This run uses the IHP SG13G2 PDK with a modified .lib file. The gates' delay, capacitance and power values were changed, so the results differ from those of the original IHP SG13G2. The other PDK files (.lef, .gds, wire RC) are unchanged.

### config.mk
export PLATFORM = ihp-sg13g2
export DESIGN_NAME = program_mem_flat
export DESIGN_NICKNAME = d
export VERILOG_FILES = /design/src/rtl/pm_pkg.sv /design/src/rtl/program_mem_if.sv /design/src/rtl/pm_ram.sv /design/src/rtl/program_mem.sv /design/src/flat_wrapper.sv
export SDC_FILE = /design/constraint.sdc
export NUM_CORES = 1
export LEC_CHECK = 0
export ABC_AREA = 1
export BUFFER_PORTS_ARGS = -buffer_cell sg13g2_buf_2
export CELL_PAD_IN_SITES_DETAIL_PLACEMENT = 1
export CELL_PAD_IN_SITES_GLOBAL_PLACEMENT = 2
export CORE_MARGIN = 24
export CORE_UTILIZATION = 36
export CTS_CLUSTER_DIAMETER = 100
export DETAILED_ROUTE_END_ITERATION = 8
export LIB_FILES = /design/modified/sg13g2_stdcell_typ_1p20V_25C.lib
export MAX_ROUTING_LAYER = Metal4
export PLACE_DENSITY = 0.78
export RECOVER_POWER = 100
export SYNTH_ARGS = -nofsm -noshare
export SYNTH_HDL_FRONTEND = slang
export SYNTH_SLANG_ARGS = --single-unit
export TNS_END_PERCENT = 30
### constraint.sdc
create_clock -name clk_mem -period 0.8 [get_ports clk_mem]
set_clock_uncertainty 0.1 [all_clocks]
set_input_delay 0.16 -clock clk_mem [delete_from_list [all_inputs] [get_ports clk_mem]]
set_output_delay 0.16 -clock clk_mem [all_outputs]
set_load 0.1 [all_outputs]
### src/rtl/pm_pkg.sv
// rtl/pm_pkg.sv - shared types and constants for the program memory
package pm_pkg;

    localparam int PM_DEPTH = 16;
    localparam int PM_AW    = 4;
    localparam int PM_DW    = 8;

    localparam logic [PM_DW-1:0] NOP_WORD = 8'h00;

    typedef enum logic [1:0] {
        LOAD    = 2'd0,
        RELEASE = 2'd1,
        RUN     = 2'd2
    } pm_state_t;

endpackage

### src/rtl/program_mem_if.sv
// rtl/program_mem_if.sv - fetch/store bus between control unit and program memory
interface program_mem_if #(
    parameter int AW = pm_pkg::PM_AW,
    parameter int DW = pm_pkg::PM_DW
) ();

    logic [AW-1:0] PC;
    logic [DW-1:0] INSTRUCTION;
    logic [AW-1:0] mmadr_mem;
    logic          mmwr_mem;
    logic [DW-1:0] wdata_mem;

    modport master (
        output PC,
        output mmadr_mem,
        output mmwr_mem,
        output wdata_mem,
        input  INSTRUCTION
    );

    modport slave (
        input  PC,
        input  mmadr_mem,
        input  mmwr_mem,
        input  wdata_mem,
        output INSTRUCTION
    );

endinterface

### src/rtl/pm_ram.sv
// rtl/pm_ram.sv - DEPTH x DW array, one sync write port, one sync write-first read port
module pm_ram
    import pm_pkg::*;
#(
    parameter int DEPTH = PM_DEPTH,
    parameter int AW    = PM_AW,
    parameter int DW    = PM_DW
) (
    input  logic          clk,
    input  logic          rst_n,
    input  logic          we,
    input  logic [AW-1:0] waddr,
    input  logic [DW-1:0] wdata,
    input  logic          rd_en,
    input  logic [AW-1:0] raddr,
    output logic [DW-1:0] rdata
);

    logic [DW-1:0] mem [DEPTH];

    // The array itself is never reset so contents survive a reset of the block.
    always_ff @(posedge clk) begin
        if (we) begin
            mem[waddr] <= wdata;
        end
    end

    always_ff @(posedge clk or negedge rst_n) begin
        if (!rst_n) begin
            rdata <= DW'(NOP_WORD);
        end else if (!rd_en) begin
            rdata <= DW'(NOP_WORD);
        end else if (we && (waddr == raddr)) begin
            rdata <= wdata;
        end else begin
            rdata <= mem[raddr];
        end
    end

endmodule

### src/rtl/program_mem.sv
// rtl/program_mem.sv - program/data memory with byte-serial boot loader and CPU reset control
module program_mem
    import pm_pkg::*;
#(
    parameter int DEPTH    = PM_DEPTH,
    parameter int AW       = PM_AW,
    parameter int DW       = PM_DW,
    parameter int BOOT_LEN = PM_DEPTH
) (
    input  logic          clk_mem,
    input  logic          rstn_mem,
    program_mem_if.slave  bus,
    input  logic          ld_valid,
    input  logic [DW-1:0] ld_data,
    output logic          ld_ready,
    output logic          cpu_rst,
    output logic          boot_done
);

    localparam logic [AW-1:0] LAST_IDX = AW'(BOOT_LEN - 1);

    pm_state_t     state;
    logic [AW-1:0] load_ptr;

    logic          ram_we;
    logic [AW-1:0] ram_waddr;
    logic [DW-1:0] ram_wdata;
    logic          ram_rd_en;
    logic          ld_fire;

    assign ld_fire = ld_valid && ld_ready;

    // Handshake outputs are registered alongside the state so they never glitch.
    always_ff @(posedge clk_mem or negedge rstn_mem) begin
        if (!rstn_mem) begin
            state     <= LOAD;
            load_ptr  <= '0;
            ld_ready  <= 1'b1;
            cpu_rst   <= 1'b1;
            boot_done <= 1'b0;
        end else begin
            unique case (state)
                LOAD: begin
                    if (ld_fire) begin
                        load_ptr <= load_ptr + 1'b1;
                        if (load_ptr == LAST_IDX) begin
                            state    <= RELEASE;
                            ld_ready <= 1'b0;
                        end
                    end
                end
                RELEASE: begin
                    state     <= RUN;
                    cpu_rst   <= 1'b0;
                    boot_done <= 1'b1;
                end
                RUN: begin
                    state <= RUN;
                end
                default: begin
                    state     <= LOAD;
                    load_ptr  <= '0;
                    ld_ready  <= 1'b1;
                    cpu_rst   <= 1'b1;
                    boot_done <= 1'b0;
                end
            endcase
        end
    end

    // Loader owns the write port while loading; the CPU store port owns it while running.
    always_comb begin
        ram_we    = 1'b0;
        ram_waddr = load_ptr;
        ram_wdata = ld_data;
        unique case (state)
            LOAD: begin
                ram_we = ld_fire;
            end
            RUN: begin
                ram_we    = bus.mmwr_mem;
                ram_waddr = bus.mmadr_mem;
                ram_wdata = bus.wdata_mem;
            end
            default: begin
                ram_we = 1'b0;
            end
        endcase
    end

    assign ram_rd_en = (state == RELEASE) || (state == RUN);

    pm_ram #(
        .DEPTH (DEPTH),
        .AW    (AW),
        .DW    (DW)
    ) u_ram (
        .clk   (clk_mem),
        .rst_n (rstn_mem),
        .we    (ram_we),
        .waddr (ram_waddr),
        .wdata (ram_wdata),
        .rd_en (ram_rd_en),
        .raddr (bus.PC),
        .rdata (bus.INSTRUCTION)
    );

endmodule

### src/flat_wrapper.sv
// flat-port wrapper written by rule: the top's interface ports become plain ports
module program_mem_flat import pm_pkg::*;
#(
    parameter int DEPTH    = PM_DEPTH,
    parameter int AW       = PM_AW,
    parameter int DW       = PM_DW,
    parameter int BOOT_LEN = PM_DEPTH
)
  (clk_mem, rstn_mem, ld_valid, ld_data, ld_ready, cpu_rst, boot_done, bus_PC, bus_mmadr_mem, bus_mmwr_mem, bus_wdata_mem, bus_INSTRUCTION);
  program_mem_if #(.AW(AW), .DW(DW)) bus_i ();
  input  logic clk_mem;
  input  logic rstn_mem;
  input  logic ld_valid;
  input  logic [DW-1:0] ld_data;
  output logic ld_ready;
  output logic cpu_rst;
  output logic boot_done;
  input wire logic [$bits(bus_i.PC)-1:0] bus_PC;
  input wire logic [$bits(bus_i.mmadr_mem)-1:0] bus_mmadr_mem;
  input wire logic [$bits(bus_i.mmwr_mem)-1:0] bus_mmwr_mem;
  input wire logic [$bits(bus_i.wdata_mem)-1:0] bus_wdata_mem;
  output wire logic [$bits(bus_i.INSTRUCTION)-1:0] bus_INSTRUCTION;
  assign bus_i.PC = bus_PC;
  assign bus_i.mmadr_mem = bus_mmadr_mem;
  assign bus_i.mmwr_mem = bus_mmwr_mem;
  assign bus_i.wdata_mem = bus_wdata_mem;
  assign bus_INSTRUCTION = bus_i.INSTRUCTION;
  program_mem #(.DEPTH(DEPTH), .AW(AW), .DW(DW), .BOOT_LEN(BOOT_LEN)) u_core (.clk_mem(clk_mem), .rstn_mem(rstn_mem), .bus(bus_i), .ld_valid(ld_valid), .ld_data(ld_data), .ld_ready(ld_ready), .cpu_rst(cpu_rst), .boot_done(boot_done));
endmodule
### ihp-sg13g2_excerpts/config.mk
# From ihp-sg13g2/config.mk (excerpt)
# A value set with ?= is a default, which the design's own settings replace.
export DONT_USE_CELLS += \
sg13g2_lgcp_1 \
sg13g2_sighold \
sg13g2_slgcp_1 \
sg13g2_dfrbp_2
export IO_PLACER_V ?= Metal2
export IO_PLACER_H ?= Metal3
export CORE_MARGIN ?= 17.5
export PLACE_DENSITY ?= 0.65
export MIN_ROUTING_LAYER    ?= Metal2
export MAX_ROUTING_LAYER    ?= Metal5
### ihp-sg13g2_excerpts/tech.lef
# From ihp-sg13g2/lef/sg13g2_tech.lef (excerpt)
LAYER Metal2
  TYPE ROUTING ;
  DIRECTION VERTICAL ;
  PITCH 0.48 ;
  WIDTH 0.20 ;
END Metal2
LAYER Metal3
  TYPE ROUTING ;
  DIRECTION HORIZONTAL ;
  PITCH 0.42 ;
  WIDTH 0.20 ;
END Metal3
LAYER Metal4
  TYPE ROUTING ;
  DIRECTION VERTICAL ;
  PITCH 0.48 ;
  WIDTH 0.20 ;
END Metal4
LAYER Metal5
  TYPE ROUTING ;
  DIRECTION HORIZONTAL ;
  PITCH 0.42 ;
  WIDTH 0.20 ;
END Metal5
# From ihp-sg13g2/lef/sg13g2_stdcell.lef (excerpt)
SITE CoreSite
  CLASS CORE ;
  SIZE 0.48 BY 3.78 ;
END CoreSite
### ihp-sg13g2_excerpts/setRC.tcl
# From ihp-sg13g2/setRC.tcl (excerpt)
# kohm/um and pF/um, for estimates until the routed wires are extracted.
set_layer_rc -layer Metal2 -resistance 2.53519E-03 -capacitance 1.69121E-04
set_layer_rc -layer Metal3 -resistance 1.54329E-03 -capacitance 1.82832E-04
set_layer_rc -layer Metal4 -resistance 6.31424E-04 -capacitance 1.66454E-04
set_layer_rc -layer Metal5 -resistance 6.84051E-04 -capacitance 8.57431E-05
set_wire_rc -signal -resistance 2.07259E-03 -capacitance 1.73072E-04
set_wire_rc -clock -resistance 2.48603E-03 -capacitance 1.44812E-04
### ihp-sg13g2_excerpts/modified/cells.lib
/* Modified .lib (not the original IHP SG13G2 values) */
/* An excerpt, not the whole library; the values are the modified ones that the flow read. It holds,
   for a selection of cell families, the type with the most total area after synthesis of run 1. It
   also covers part of the worst setup path after synthesis of run 1. Delay tables are given for
   some arcs of that path, cut to the rows and columns near its slews and loads. The other tables
   are samples, cut to their first index points. Everything else is left out. */
/* /design/modified/sg13g2_stdcell_typ_1p20V_25C.lib (modified) */
library (sg13g2_stdcell_typ_1p20V_25C) {
  delay_model : table_lookup;
  capacitive_load_unit (1,pf);
  leakage_power_unit : "1pW";
  time_unit : "1ns";
  voltage_unit : "1V";
  input_threshold_pct_fall : 50;
  input_threshold_pct_rise : 50;
  nom_voltage : 1.2;
  output_threshold_pct_fall : 50;
  output_threshold_pct_rise : 50;
  slew_lower_threshold_pct_fall : 20;
  slew_lower_threshold_pct_rise : 20;
  slew_upper_threshold_pct_fall : 80;
  slew_upper_threshold_pct_rise : 80;
  power_lut_template (POWER_7x7ds1) {
    variable_1 : input_transition_time;
    variable_2 : total_output_net_capacitance;
  }
  lu_table_template (TIMING_DELAY_7x7ds1) {
    variable_1 : input_net_transition;
    variable_2 : total_output_net_capacitance;
  }
  power_lut_template (passive_POWER_7x1ds1) {
    variable_1 : input_transition_time;
  }
  cell (sg13g2_a21oi_1) {
    area : 9.072;
    cell_leakage_power : 164.847;
    pin (Y) {
      direction : "output";
      function : "!((A1*A2)+B1)";
      timing () {
        related_pin : "A1";
        timing_sense : negative_unate;
        timing_type : combinational;
        cell_rise (TIMING_DELAY_7x7ds1) {
          index_1 ("0.0186, 0.0966, 0.174");
          index_2 ("0.001, 0.0234, 0.039");
          values ( \
            "0.0361209, 0.137601, 0.206927", \
            "0.0559388, 0.162595, 0.232247", \
            "0.0667872, 0.183608, 0.254146" \
          );
        }
      }
    }
    pin (A1) {
      direction : "input";
      capacitance : 0.00367698;
    }
    pin (A2) {
      direction : "input";
      capacitance : 0.00372038;
    }
    pin (B1) {
      direction : "input";
      capacitance : 0.00351151;
    }
  }
  cell (sg13g2_buf_4) {
    area : 14.5152;
    cell_leakage_power : 593.743;
    pin (X) {
      direction : "output";
      function : "A";
      timing () {
        related_pin : "A";
        timing_sense : positive_unate;
        timing_type : combinational;
        cell_fall (TIMING_DELAY_7x7ds1) {
          index_1 ("0.0186, 0.0966");
          index_2 ("0.001, 0.0936");
          values ( \
            "0.046209, 0.093718", \
            "0.0738854, 0.122141" \
          );
        }
      }
    }
    pin (A) {
      direction : "input";
      capacitance : 0.00477577;
    }
  }
  cell (sg13g2_dfrbpq_1) {
    area : 48.9888;
    cell_leakage_power : 867.877;
    pin (Q) {
      direction : "output";
      function : "IQ";
      timing () {
        related_pin : "CLK";
        timing_sense : non_unate;
        timing_type : rising_edge;
        cell_fall (TIMING_DELAY_7x7ds1) {
          index_1 ("0.0186, 0.0966, 0.174");
          index_2 ("0.001, 0.0234, 0.039");
          values ( \
            "0.106457, 0.144291, 0.168174", \
            "0.132407, 0.170329, 0.194306", \
            "0.149852, 0.187754, 0.211705" \
          );
        }
      }
    }
    pin (CLK) {
      direction : "input";
      capacitance : 0.00235423;
      internal_power () {
        rise_power (passive_POWER_7x1ds1) {
          index_1 ("0.0186, 0.0966");
          values ( \
            "0.0163493, 0.0157775" \
          );
        }
      }
    }
    pin (D) {
      direction : "input";
      capacitance : 0.00120668;
    }
    pin (RESET_B) {
      direction : "input";
      capacitance : 0.00432366;
    }
    ff (IQ,IQN) {
      clear : "RESET_B'";
      clocked_on : "CLK";
      next_state : "D";
    }
  }
  cell (sg13g2_inv_1) {
    area : 5.4432;
    cell_leakage_power : 74.9738;
    pin (Y) {
      direction : "output";
      function : "!(A)";
      timing () {
        related_pin : "A";
        timing_sense : negative_unate;
        timing_type : combinational;
        cell_rise (TIMING_DELAY_7x7ds1) {
          index_1 ("0.0186, 0.0966");
          index_2 ("0.039, 0.0648, 0.108");
          values ( \
            "0.143513, 0.223457, 0.357174", \
            "0.193023, 0.273225, 0.407062" \
          );
        }
      }
    }
    pin (A) {
      direction : "input";
      capacitance : 0.00344094;
    }
  }
  cell (sg13g2_nand2_1) {
    area : 7.2576;
    cell_leakage_power : 121.868;
    pin (Y) {
      direction : "output";
      function : "!(A*B)";
      internal_power () {
        related_pin : "B";
        rise_power (POWER_7x7ds1) {
          index_1 ("0.0186, 0.0966");
          index_2 ("0.001, 0.0234");
          values ( \
            "0.00333758, 0.00359002", \
            "0.00307656, 0.0033571" \
          );
        }
      }
    }
    pin (A) {
      direction : "input";
      capacitance : 0.00274163;
    }
    pin (B) {
      direction : "input";
      capacitance : 0.00282921;
    }
  }
  cell (sg13g2_nand2b_1) {
    area : 9.072;
    pin (Y) {
      direction : "output";
      function : "!(!A_N*B)";
      timing () {
        related_pin : "B";
        timing_sense : negative_unate;
        timing_type : combinational;
        cell_fall (TIMING_DELAY_7x7ds1) {
          index_1 ("0.0186, 0.0966");
          index_2 ("0.001, 0.0234, 0.039");
          values ( \
            "0.0257417, 0.0901041, 0.133594", \
            "0.041595, 0.114217, 0.158336" \
          );
        }
      }
    }
    pin (A_N) {
      direction : "input";
      capacitance : 0.00213007;
    }
    pin (B) {
      direction : "input";
      capacitance : 0.0028741;
    }
  }
  cell (sg13g2_nor2_1) {
    area : 7.2576;
    cell_leakage_power : 101.996;
    pin (Y) {
      direction : "output";
      function : "!(A+B)";
    }
    pin (A) {
      direction : "input";
      capacitance : 0.00328393;
    }
    pin (B) {
      direction : "input";
      capacitance : 0.00315258;
    }
  }
  cell (sg13g2_nor2_2) {
    area : 10.8864;
    pin (Y) {
      direction : "output";
      function : "!(A+B)";
      timing () {
        related_pin : "B";
        timing_sense : negative_unate;
        timing_type : combinational;
        cell_rise (TIMING_DELAY_7x7ds1) {
          index_1 ("0.0186, 0.0966");
          index_2 ("0.001, 0.0234");
          values ( \
            "0.019879, 0.063563", \
            "0.0330143, 0.0852749" \
          );
        }
      }
    }
    pin (A) {
      direction : "input";
      capacitance : 0.00626759;
    }
    pin (B) {
      direction : "input";
      capacitance : 0.00605267;
    }
  }
  cell (sg13g2_o21ai_1) {
    area : 9.072;
    cell_leakage_power : 149.435;
    pin (Y) {
      direction : "output";
      function : "!((A1+A2)*B1)";
      timing () {
        related_pin : "A2";
        timing_sense : negative_unate;
        timing_type : combinational;
        cell_rise (TIMING_DELAY_7x7ds1) {
          index_1 ("0.0186, 0.0966");
          index_2 ("0.001, 0.0234");
          values ( \
            "0.0385993, 0.1428", \
            "0.0580123, 0.166315" \
          );
        }
      }
      internal_power () {
        related_pin : "B1";
        rise_power (POWER_7x7ds1) {
          index_1 ("0.0186, 0.0966");
          index_2 ("0.001, 0.0234, 0.039");
          values ( \
            "0.00226124, 0.00294696, 0.00293678", \
            "0.00205646, 0.00263182, 0.00268385" \
          );
        }
      }
    }
    pin (A1) {
      direction : "input";
      capacitance : 0.00300068;
    }
    pin (A2) {
      direction : "input";
      capacitance : 0.00297313;
    }
    pin (B1) {
      direction : "input";
      capacitance : 0.00285657;
    }
  }
  cell (sg13g2_tiehi) {
    area : 7.2576;
    cell_leakage_power : 98.1317;
    pin (L_HI) {
      direction : "output";
      function : "1";
    }
  }
}
Results with the modified .lib:
Word-level counts from Yosys, hierarchy flattened:

Memory sizes are Yosys's and may differ from the RTL's.
Cells that the tools add are included.

* latch bits: 0
* memories: 1
* memory bits (writable): 128
* register bits: 17
* memory bits (read-only): 0

* div/mod/pow operators: 0
* reductions and logical operators: 9
* shift operators: 0
* bitwise logic cells: 1
* add/subtract/negate cells: 1
* equality and inequality tests: 6
* order comparisons: 0
* multiplexer cells: 17
* multiply operators: 0

Memory list
* u_core.u_ram.mem: words 16, width 8, read ports 1, clocked after memory_dff 0, write ports 1, RTL line pm_ram.sv:19 `logic [DW-1:0] mem [DEPTH];`

Operator list (number)
* $mux W8: 3
* $mux W4: 2
* $pmux W1 S2: 4
* $pmux W4 S2: 1
* $add A4 B1 Y4 const B: 1
* $eq A4 B4 Y1: 1
* $eq A4 B4 Y1 const B: 1
* $mux W1: 4
* $mux W2: 2
* $ne A2 B1 Y1 const B: 2
* $pmux W2 S2: 1
* $reduce_and A2 Y1: 2
* $reduce_or A2 Y1: 2
* $reduce_and A3 Y1: 1
* $eq A2 B1 Y1 const B: 1
* $eq A2 B2 Y1 const B: 1
* $logic_and A1 B1 Y1: 2
* $logic_not A2 Y1: 1
* $logic_or A1 B1 Y1: 1
* $not A1 Y1: 1

Longest topological paths before layout:

Gate-level depths: netlist of run 1.

* depth in word-level cells: 6
* depth in mapped cells: 12
* mapped depth without buffers: 11

By module:

Synthesis of run 1 repeated with hierarchy kept, for this count alone.

* cell total of the unflattened synthesis: 908
* area total of the unflattened synthesis: 13771.3 µm²

Modules (own cells, without submodules)
* pm_ram: cells an instance 818, times used 1, area an instance 12680.8 µm²
* program_mem: cells an instance 90, times used 1, area an instance 1090.5 µm²

Worst setup path before layout of run 1:

No wires, ideal clock.

* path type: reg2reg
* start: reg u_core.ld_ready
* end: mem u_core.u_ram.mem[0][5] in the netlist's numbering
* library setup time: 83 ps
* path slack: -359 ps
* arrival time: 976 ps
* data required time: 617 ps
* cell stages (with the launch flop): 10
* path buffers: 2
* path through: dfrbpq_1 inv_1 nand3_1 buf_1 nand2_2 nand2b_1 nor2_2 nand2_2 buf_4 o21ai_1

* longest elaborated chain between the ends: 4

Ends and longest elaborated chain
* start, declared: RTL line program_mem.sv:15 `output logic ld_ready,`
* start signal, assigned: RTL line program_mem.sv:38 `ld_ready <= 1'b1;`
* start signal, assigned: RTL line program_mem.sv:48 `ld_ready <= 1'b0;`
* start signal, assigned: RTL line program_mem.sv:63 `ld_ready <= 1'b1;`
* $logic_and A1 B1 Y1: RTL line program_mem.sv:31 `assign ld_fire = ld_valid && ld_ready;`
* $pmux W1 S2: RTL line program_mem.sv:76 `unique case (state)`
* $mux W1: RTL line pm_ram.sv:23 `if (we) begin`
* $mux W1 (not written as such): RTL line pm_ram.sv:24 `mem[waddr] <= wdata;`
* end, declared: RTL line pm_ram.sv:19

Every way passes these cells.

Final worst setup path of run 1:

* start: reg u_core.state[1]
* end: mem u_core.u_ram.mem[0][5] in the netlist's numbering

* longest elaborated chain between the ends: 4
* elaborated cells between the ends (all ways): 7
* those cells by class: eq/ne (1); mux (5); reduce/logical (1)

Ends and longest elaborated chain
* start, declared: RTL line program_mem.sv:22 `pm_state_t state;`
* start signal, assigned: RTL line program_mem.sv:36 `state <= LOAD;`
* start signal, assigned: RTL line program_mem.sv:47 `state <= RELEASE;`
* start signal, assigned: RTL line program_mem.sv:53 `state <= RUN;`
* $eq A2 B2 Y1 or $logic_not A2 Y1 (tied branches): RTL line program_mem.sv:76
* $pmux W1 S2: RTL line program_mem.sv:76
* $mux W1: RTL line pm_ram.sv:23
* $mux W1 (not written as such): RTL line pm_ram.sv:24

Several ways; a longest one is shown, not always the timed one.

Use of the excerpt's cells after synthesis of run 1:

Instances and area
* dfrbpq_1: number 145, area 7103.4 µm²
* o21ai_1: number 190, area 1723.7 µm²
* nand2_1: number 207, area 1502.3 µm²
* nor2_1: number 109, area 791.1 µm²
* buf_4: number 19, area 275.8 µm²
* nand2b_1: number 16, area 145.2 µm²
* a21oi_1: number 15, area 136.1 µm²
* inv_1: number 24, area 130.6 µm²
* nor2_2: number 10, area 108.9 µm²
* tiehi: number 1, area 7.3 µm²
* other types (11): number 143, area 1342.6 µm²
* total: number 879, area 13266.8 µm²

Worst setup path after synthesis of run 1, arc by arc:

No wires, ideal clock.

* path type: reg2reg
* clock arrival at the launching flip-flop: 0.0000 ns

Arc by arc
* dfrbpq_1: pins CLK -> Q, transitions rise -> fall, slew at the input 0.0000 ns, load capacitance 0.0067 pF, arc delay 0.1099 ns
* inv_1: pins A -> Y, transitions fall -> rise, slew at the input 0.0213 ns, load capacitance 0.1030 pF, arc delay 0.3433 ns
* nand3_1: pins B -> Y, transitions rise -> fall, slew at the input 0.4706 ns, load capacitance 0.0029 pF, arc delay 0.1034 ns
* buf_1: pins A -> X, transitions fall -> fall, slew at the input 0.0723 ns, load capacitance 0.0184 pF, arc delay 0.0879 ns
* nand2_2: pins A -> Y, transitions fall -> rise, slew at the input 0.0487 ns, load capacitance 0.0087 pF, arc delay 0.0274 ns
* nand2b_1: pins B -> Y, transitions rise -> fall, slew at the input 0.0231 ns, load capacitance 0.0118 pF, arc delay 0.0579 ns
* nor2_2: pins B -> Y, transitions fall -> rise, slew at the input 0.0552 ns, load capacitance 0.0216 pF, arc delay 0.0699 ns
* nand2_2: pins A -> Y, transitions rise -> fall, slew at the input 0.0700 ns, load capacitance 0.0208 pF, arc delay 0.0618 ns
* buf_4: pins A -> X, transitions fall -> fall, slew at the input 0.0541 ns, load capacitance 0.0279 pF, arc delay 0.0727 ns
* o21ai_1: pins A2 -> Y, transitions fall -> rise, slew at the input 0.0273 ns, load capacitance 0.0012 pF, arc delay 0.0417 ns

* arrival time: 0.9758 ns
* data required time: 0.6168 ns
* path slack: -0.3591 ns

Results with the modified .lib:
==> out/results.tsv, run 1 <==
metric	value	unit
grt_max_degree	17	
comb_power_share	0.240	
hold_viol_final	0	
dp_slack	-203	ps
hold_class	input port to register	
grt_pass1_wl	49.9	mm
ys_ff_latch	145	
routed.top_layer	Metal4	
drt_iter0_markers	278	
insertedDiodeCount	0	
final_layout_size_suffix_gt1_frac	0.222	
setup_viol	138	
cp_max_fo	4	
dr_total_vias	6652	
internal_power	33.1	mW
wl	32.1	mm
max_stage_delay	140	ps
layout.cells.most_common	nand2_1	
synth_warnings	1	
crit_start	u_core.state[1]	
fmax	973	MHz
routed_via_density	5.44	
failed_checks	max-fanout violations, negative setup slack	
drc	0	
die_x	240	um
ys_seq_area_frac	0.535	
cts_tree	done	
grt_overflow	0	
postSynthAreaPerCell	15.1	sq um
power.leakage	1910	nW
start_util	0.367	
syn_inst	879	
antenna_found_initial	0	
die_area	0.0576	sq mm
powerDensity	2310	mW/mm^2
peakVddDrop	61.2	mV
gp_congestion	0.660	
wl_per_cell	26.2	um
coreArea	0.0362	sq mm
antenna_left	0	
cpMaxStageDelayCell	dfrbpq_2	
dr_wl_metal3	15.2	mm
grtUsageTotal	0.104	
switchingPower	8.98	mW
area_growth	37.3	%
switching_share	0.213	
fin_hold_ws	31.1	ps
min_period	1030	ps
crit_path_frequent_cell	buf_2	
arrival	1140	ps
fin_ws	-228	ps
place_hpwl	24.5	mm
clk_pin_slew	20	ps
worst_pin_slew	234	ps
die_y	240	um
tapCellCount	0	
num_rows	50	
cp_cell_sequence	buf_8, nor2_2, nand3_1, nand2_2, nand2b_1, buf_2, nor2_2, nand2_2, buf_2, buf_2, o21ai_1	
syn_area	0.0133	sq mm
endpoint_kind	register	
synth.distinct_cells	21	
clkPwrFrac	0.237	
wl_metal4	601	um
min_from	ld_data[6]	
cts_buffers	49	
final_cell_mix	nand2_1, o21ai_1, dfrbpq_1	
io_buffers	38	
cts_max_level	5	
drv_fanout	1	
firstDrtPassIters	4	
r2r-start	u_core.state[1]	
post-route-period-util	1.28	
relSlewSlack	0.907	
nNetsFinal	1238	
grt_pass1_vias	7317	
io-pin-count	39	
wl_metal2	16.2	mm
drv_slew	0	
crit_required	910	ps
start_kind	register	
cap_violations	0	
cts.sinks	145	
clkLatencyLatePin	300	ps
clock_path_buffers	3	
outcome	complete, but fails checks	
power_frac_seq	0.524	
cts_root_buffer	buf_8	
rsz0062_at_grt	yes	
crit_type	register to register	
==> per-stage QoR <==
| stage | std cells | TNS (ps) | util | instance area [sq um] | power [mW] |
|---|---|---|---|---|---|
| 2_1_floorplan | 1006 | -5690 | - | 14200 | 27.3 |
| 3_3_place_gp | 1134 | -20310 | 0.438 | 15900 | 30.6 |
| 3_5_place_dp | 1134 | -22350 | 0.438 | 15900 | 30.8 |
| 4_1_cts | 1222 | -25200 | 0.498 | 18000 | 41.9 |
| 5_1_grt | 1223 | -31490 | 0.503 | 18200 | 43.7 |
| 6_report | 1223 | -24450 | 0.503 | 18200 | 42.1 |
==> Yosys cell counts <==
library cell,instances,share of area
a21oi_1,15,0.010
a22oi_1,2,0.0016
buf_1,17,0.0093
buf_2,24,0.016
buf_4,19,0.021
buf_8,1,0.0018
dfrbpq_1,145,0.54
inv_1,24,0.0098
inv_2,5,0.0027
inv_4,2,0.0016
nand2_1,207,0.11
nand2_2,23,0.019
nand2b_1,16,0.011
nand3_1,30,0.021
nand3b_1,6,0.0057
nor2_1,109,0.060
nor2_2,10,0.0082
nor2b_1,10,0.0068
nor3_1,23,0.016
o21ai_1,190,0.13
tiehi,1,0.00055
==> worst paths after layout <==
path	to	slack, ps	cells past startpoint
min in group asynchronous	u_core.load_ptr[2]	200	2
max in group asynchronous	u_core.u_ram.rdata[1]	190	3
hold reg to reg	u_core.u_ram.mem[5][6]	90	2
setup reg to reg	u_core.u_ram.mem[0][5]	-230	11
setup / recovery	u_core.u_ram.mem[0][5]	-230	11
hold / removal	u_core.u_ram.mem[9][6]	30	4
==> layer usage <==
layer	up-vias	global-route usage
Metal5	-	-
Metal4	0	0.000676
Metal3	57	0.129
Metal2	3057	0.176
Metal1	3538	-
==> critical path, delay by kind of cell (launching register included) <==
| kind | cells | cell delay (ps) |
|---|---|---|
| AO/OA/AOI/OAI | 1 | 40 |
| buffers and inverters | 4 | 250 |
| flip-flops | 1 | 140 |
| AND/OR/NAND/NOR | 6 | 410 |
==> cell families after synthesis <==
logic type,synth area share
buffers and inverters,0.0625
AND/OR/NAND/NOR,0.260
AO/OA/AOI/OAI,0.142
flip-flops,0.535
other,0.000547
==> power groups by stage <==
stage	clock network [mW]	registers (mW)	logic [mW]
finish	9.96	22.0	10.1
global route	10.4	22.3	11.0
CTS	10.1	22.1	9.75
detailed placement	0	22.0	8.82
global placement	0	22.0	8.66
floorplan	0	22.2	5.18
==> flip-flops by register name (all words and copies together), names as in the netlist <==
register	count
u_core.u_ram.rdata	8
u_core.ld_ready	1
u_core.load_ptr	4
u_core.state	2
u_core.boot_done	1
u_core.u_ram.mem	128
u_core.cpu_rst	1
==> what timing repair did <==
action | 4_1_cts | 5_1_grt
hold buffers | 5 | 0
gates resized for setup | 60 | 27
endpoints found under the hold margin | 15 | 0
setup buffers | 19 | 9
pin swaps | 14 | 13
endpoints found under the setup margin | 149 | 144
==> final cells by class <==
type	instances	area, sq um
Tie cell	128	929
Fill cell	2477	18000
Inverter	31	209
Multi-Input combinational cell	641	5390
Timing Repair Buffer	214	2960
Sequential cell	145	7120
Clock buffer	64	1610
Note: power is estimated with default switching activity, not from simulation.
==> run 2: changes to the inputs <==
--- a/constraint.sdc
+++ b/constraint.sdc
@@ -4,2 +4,2 @@
 set_output_delay 0.16 -clock clk_mem [all_outputs]
-set_load 0.1 [all_outputs]
+set_load 0.01 [all_outputs]
Results with the modified .lib:
==> out/results.tsv, run 2 (synthesized netlist as in run 1, its figures left out) <==
metric	value	unit	change
start_util	0.367		unchanged
peakVddDrop	104	mV	+69%
gp_congestion	0.659		-0.24%
cts_buffers	49		unchanged
cpMaxStageDelayCell	dfrbpq_2		
power.leakage	1950	nW	+2.0%
insertedDiodeCount	0		unchanged
rsz0062_at_grt	yes		
die_area	0.0576	sq mm	unchanged
hold_viol_final	0		unchanged
start_kind	register		
dr_total_vias	6539		-1.7%
postPlaceCellArea	0.0159	sq mm	+0.29%
drv_fanout	1		unchanged
nNetsFinal	1220		-1.5%
outcome	complete, but fails checks		
powerDensity	2300	mW/mm^2	-0.57%
num_rows	50		unchanged
setup_viol	137		-0.72%
grt_pass1_wl	48.2	mm	-3.3%
layout.cells.most_common	nand2_1		
r2r_end	u_core.u_ram.mem[5][0]		
wl	31.7	mm	-1.1%
final_cell_mix	nand2_1, o21ai_1, dfrbpq_1		
arrival	1040	ps	-100 ps
io_buffers	38		unchanged
dr_wl_metal3	15.0	mm	-1.0%
cts_tree	done		
clk_pin_slew	20	ps	about the same
crit_required	900	ps	about the same
max_stage_delay	150	ps	about the same
crit_start	u_core.state[0]		
firstDrtPassIters	4		unchanged
grtUsageTotal	0.101		-0.00317
grt_overflow	0		unchanged
crit_type	register to register		
grt_pass1_vias	7057		-3.6%
largest_register_ffs	128		unchanged
endpoint_kind	register		
fin_hold_ws	4.04	ps	-27.1 ps
worst_pin_slew	170	ps	-64.0 ps
min_from	ld_valid		
wl_metal4	404	um	-33%
final_layout_size_suffix_gt1_frac	0.208		-0.0141
dp_slack	-248	ps	-45.3 ps
wl_per_cell	26.3	um	+0.43%
wl_metal2	16.3	mm	about the same
failed_checks	max-fanout violations, negative setup slack		
clock_path_buffers	3		unchanged
tapCellCount	0		unchanged
cts_root_buffer	buf_8		
hold_class	input port to register		
area_growth	33.0	%	
io-pin-count	39		unchanged
cp_cell_sequence	inv_4, nand2_2, buf_4, nand2_2, nand2_2, buf_1, nor2_2, nand2_2, buf_4, o21ai_1		
r2r-start	u_core.state[0]		
final_area	0.0176	sq mm	-3.2%
crit_path_end	u_core.u_ram.mem[5][0]		
coreArea	0.0362	sq mm	unchanged
cp_max_fo	6		+2
post-route-period-util	1.17		-0.111
antenna_left	0		unchanged
max_flop_register	u_core.u_ram.mem		
postCtsHoldBufs	1		-4
cts.sinks	145		unchanged
die_y	240	um	unchanged
cap_violations	0		unchanged
final_util	0.487		-0.0159
grt_max_degree	17		unchanged
clkLatencyLatePin	290	ps	about the same
top_regs	u_core.u_ram.mem (128), u_core.u_ram.rdata (8), u_core.load_ptr (4)		
drv_slew	0		unchanged
crit_path_frequent_cell	nand2_2		
place_hpwl	24.1	mm	-1.5%
antenna_found_initial	0		unchanged
reg2reg_slack	-140	ps	+90 ps
fin_ws	-139	ps	+88.7 ps
fmax	1060	MHz	+9.4%
die_x	240	um	unchanged
routed_via_density	5.43		-0.23%
rr_worst_depth	10		-1
drt_iter0_markers	346		+24%
relSlewSlack	0.932		+0.0255
min_period	939	ps	-88.7 ps
drc	0		unchanged
cts_max_level	5		unchanged
==> run 2: changes by cell type in the layout (fill, tap and decap cells not counted), moves of 4 or more <==
cell,before,now
buf_4,32,40
dfrbpq_2,11,7
buf_2,59,73
dfrbpq_1,134,138
nand2_2,34,26
buf_1,72,64
buf_8,93,64
dlygate4sd3_1,5,1
nand2_1,196,204
==> run 2: metrics by stage <==
stage,total power [mW],setup TNS (ps),std cells
floorplan,26.7,-2110,1006
global placement,30.2,-15590,1135
detailed placement,30.4,-16200,1135
CTS,40.7,-16120,1205
global route,42.1,-23920,1205
finish,40.5,-14560,1205
==> run 2: metal layers <==
layer,part of all wire,vias up,GRT usage
Metal1,-,3498,-
Metal4,0.013,0,0
Metal2,0.51,2973,0.171
Metal3,0.47,68,0.125
Metal5,0,-,-
==> run 2: what timing repair did <==
item | 4_1_cts | 5_1_grt
setup buffers | 5 | 0
pin swaps | 12 | 4
setup endpoints to repair | 138 | 145
endpoints found under the hold margin | 6 | 1
gates resized for setup | 7 | 15
==> run 2: cell type report <==
cell class	count	area (sq um)
Tie cell	128	929
Fill cell	2529	18600
Timing Repair Buffer	196	2440
Multi-Input combinational cell	641	5350
Sequential cell	145	7120
Clock buffer	64	1610
Inverter	31	198
==> run 2: power by group <==
group | internal [mW] | switching (mW) | total (mW)
clock network | 7.11 | 2.91 | 10.0
registers | 20.9 | 1.07 | 22.0
logic | 4.34 | 4.21 | 8.55
total | 32.3 | 8.18 | 40.5
==> run 2: worst min-delay path by stage <==
stage / slack [ps] / depth (start not counted) / to
finish: 4 / 4 / u_core.state[0]
global route: -10 / 4 / u_core.state[0]
CTS: -30 / 4 / u_core.state[0]
detailed placement: 80 / 2 / u_core.u_ram.mem[5][2]
global placement: 80 / 2 / u_core.u_ram.mem[10][6]
floorplan: 70 / 2 / u_core.u_ram.mem[12][5]
==> run 2: worst max-delay path, delay by kind of cell, from the launching register on <==
| kind | cells | cell delay (ps) |
|---|---|---|
| AOI/OAI and AO/OA | 1 | 60 |
| buffers and inverters | 4 | 240 |
| DFF | 1 | 150 |
| and+or+nand+nor | 5 | 290 |
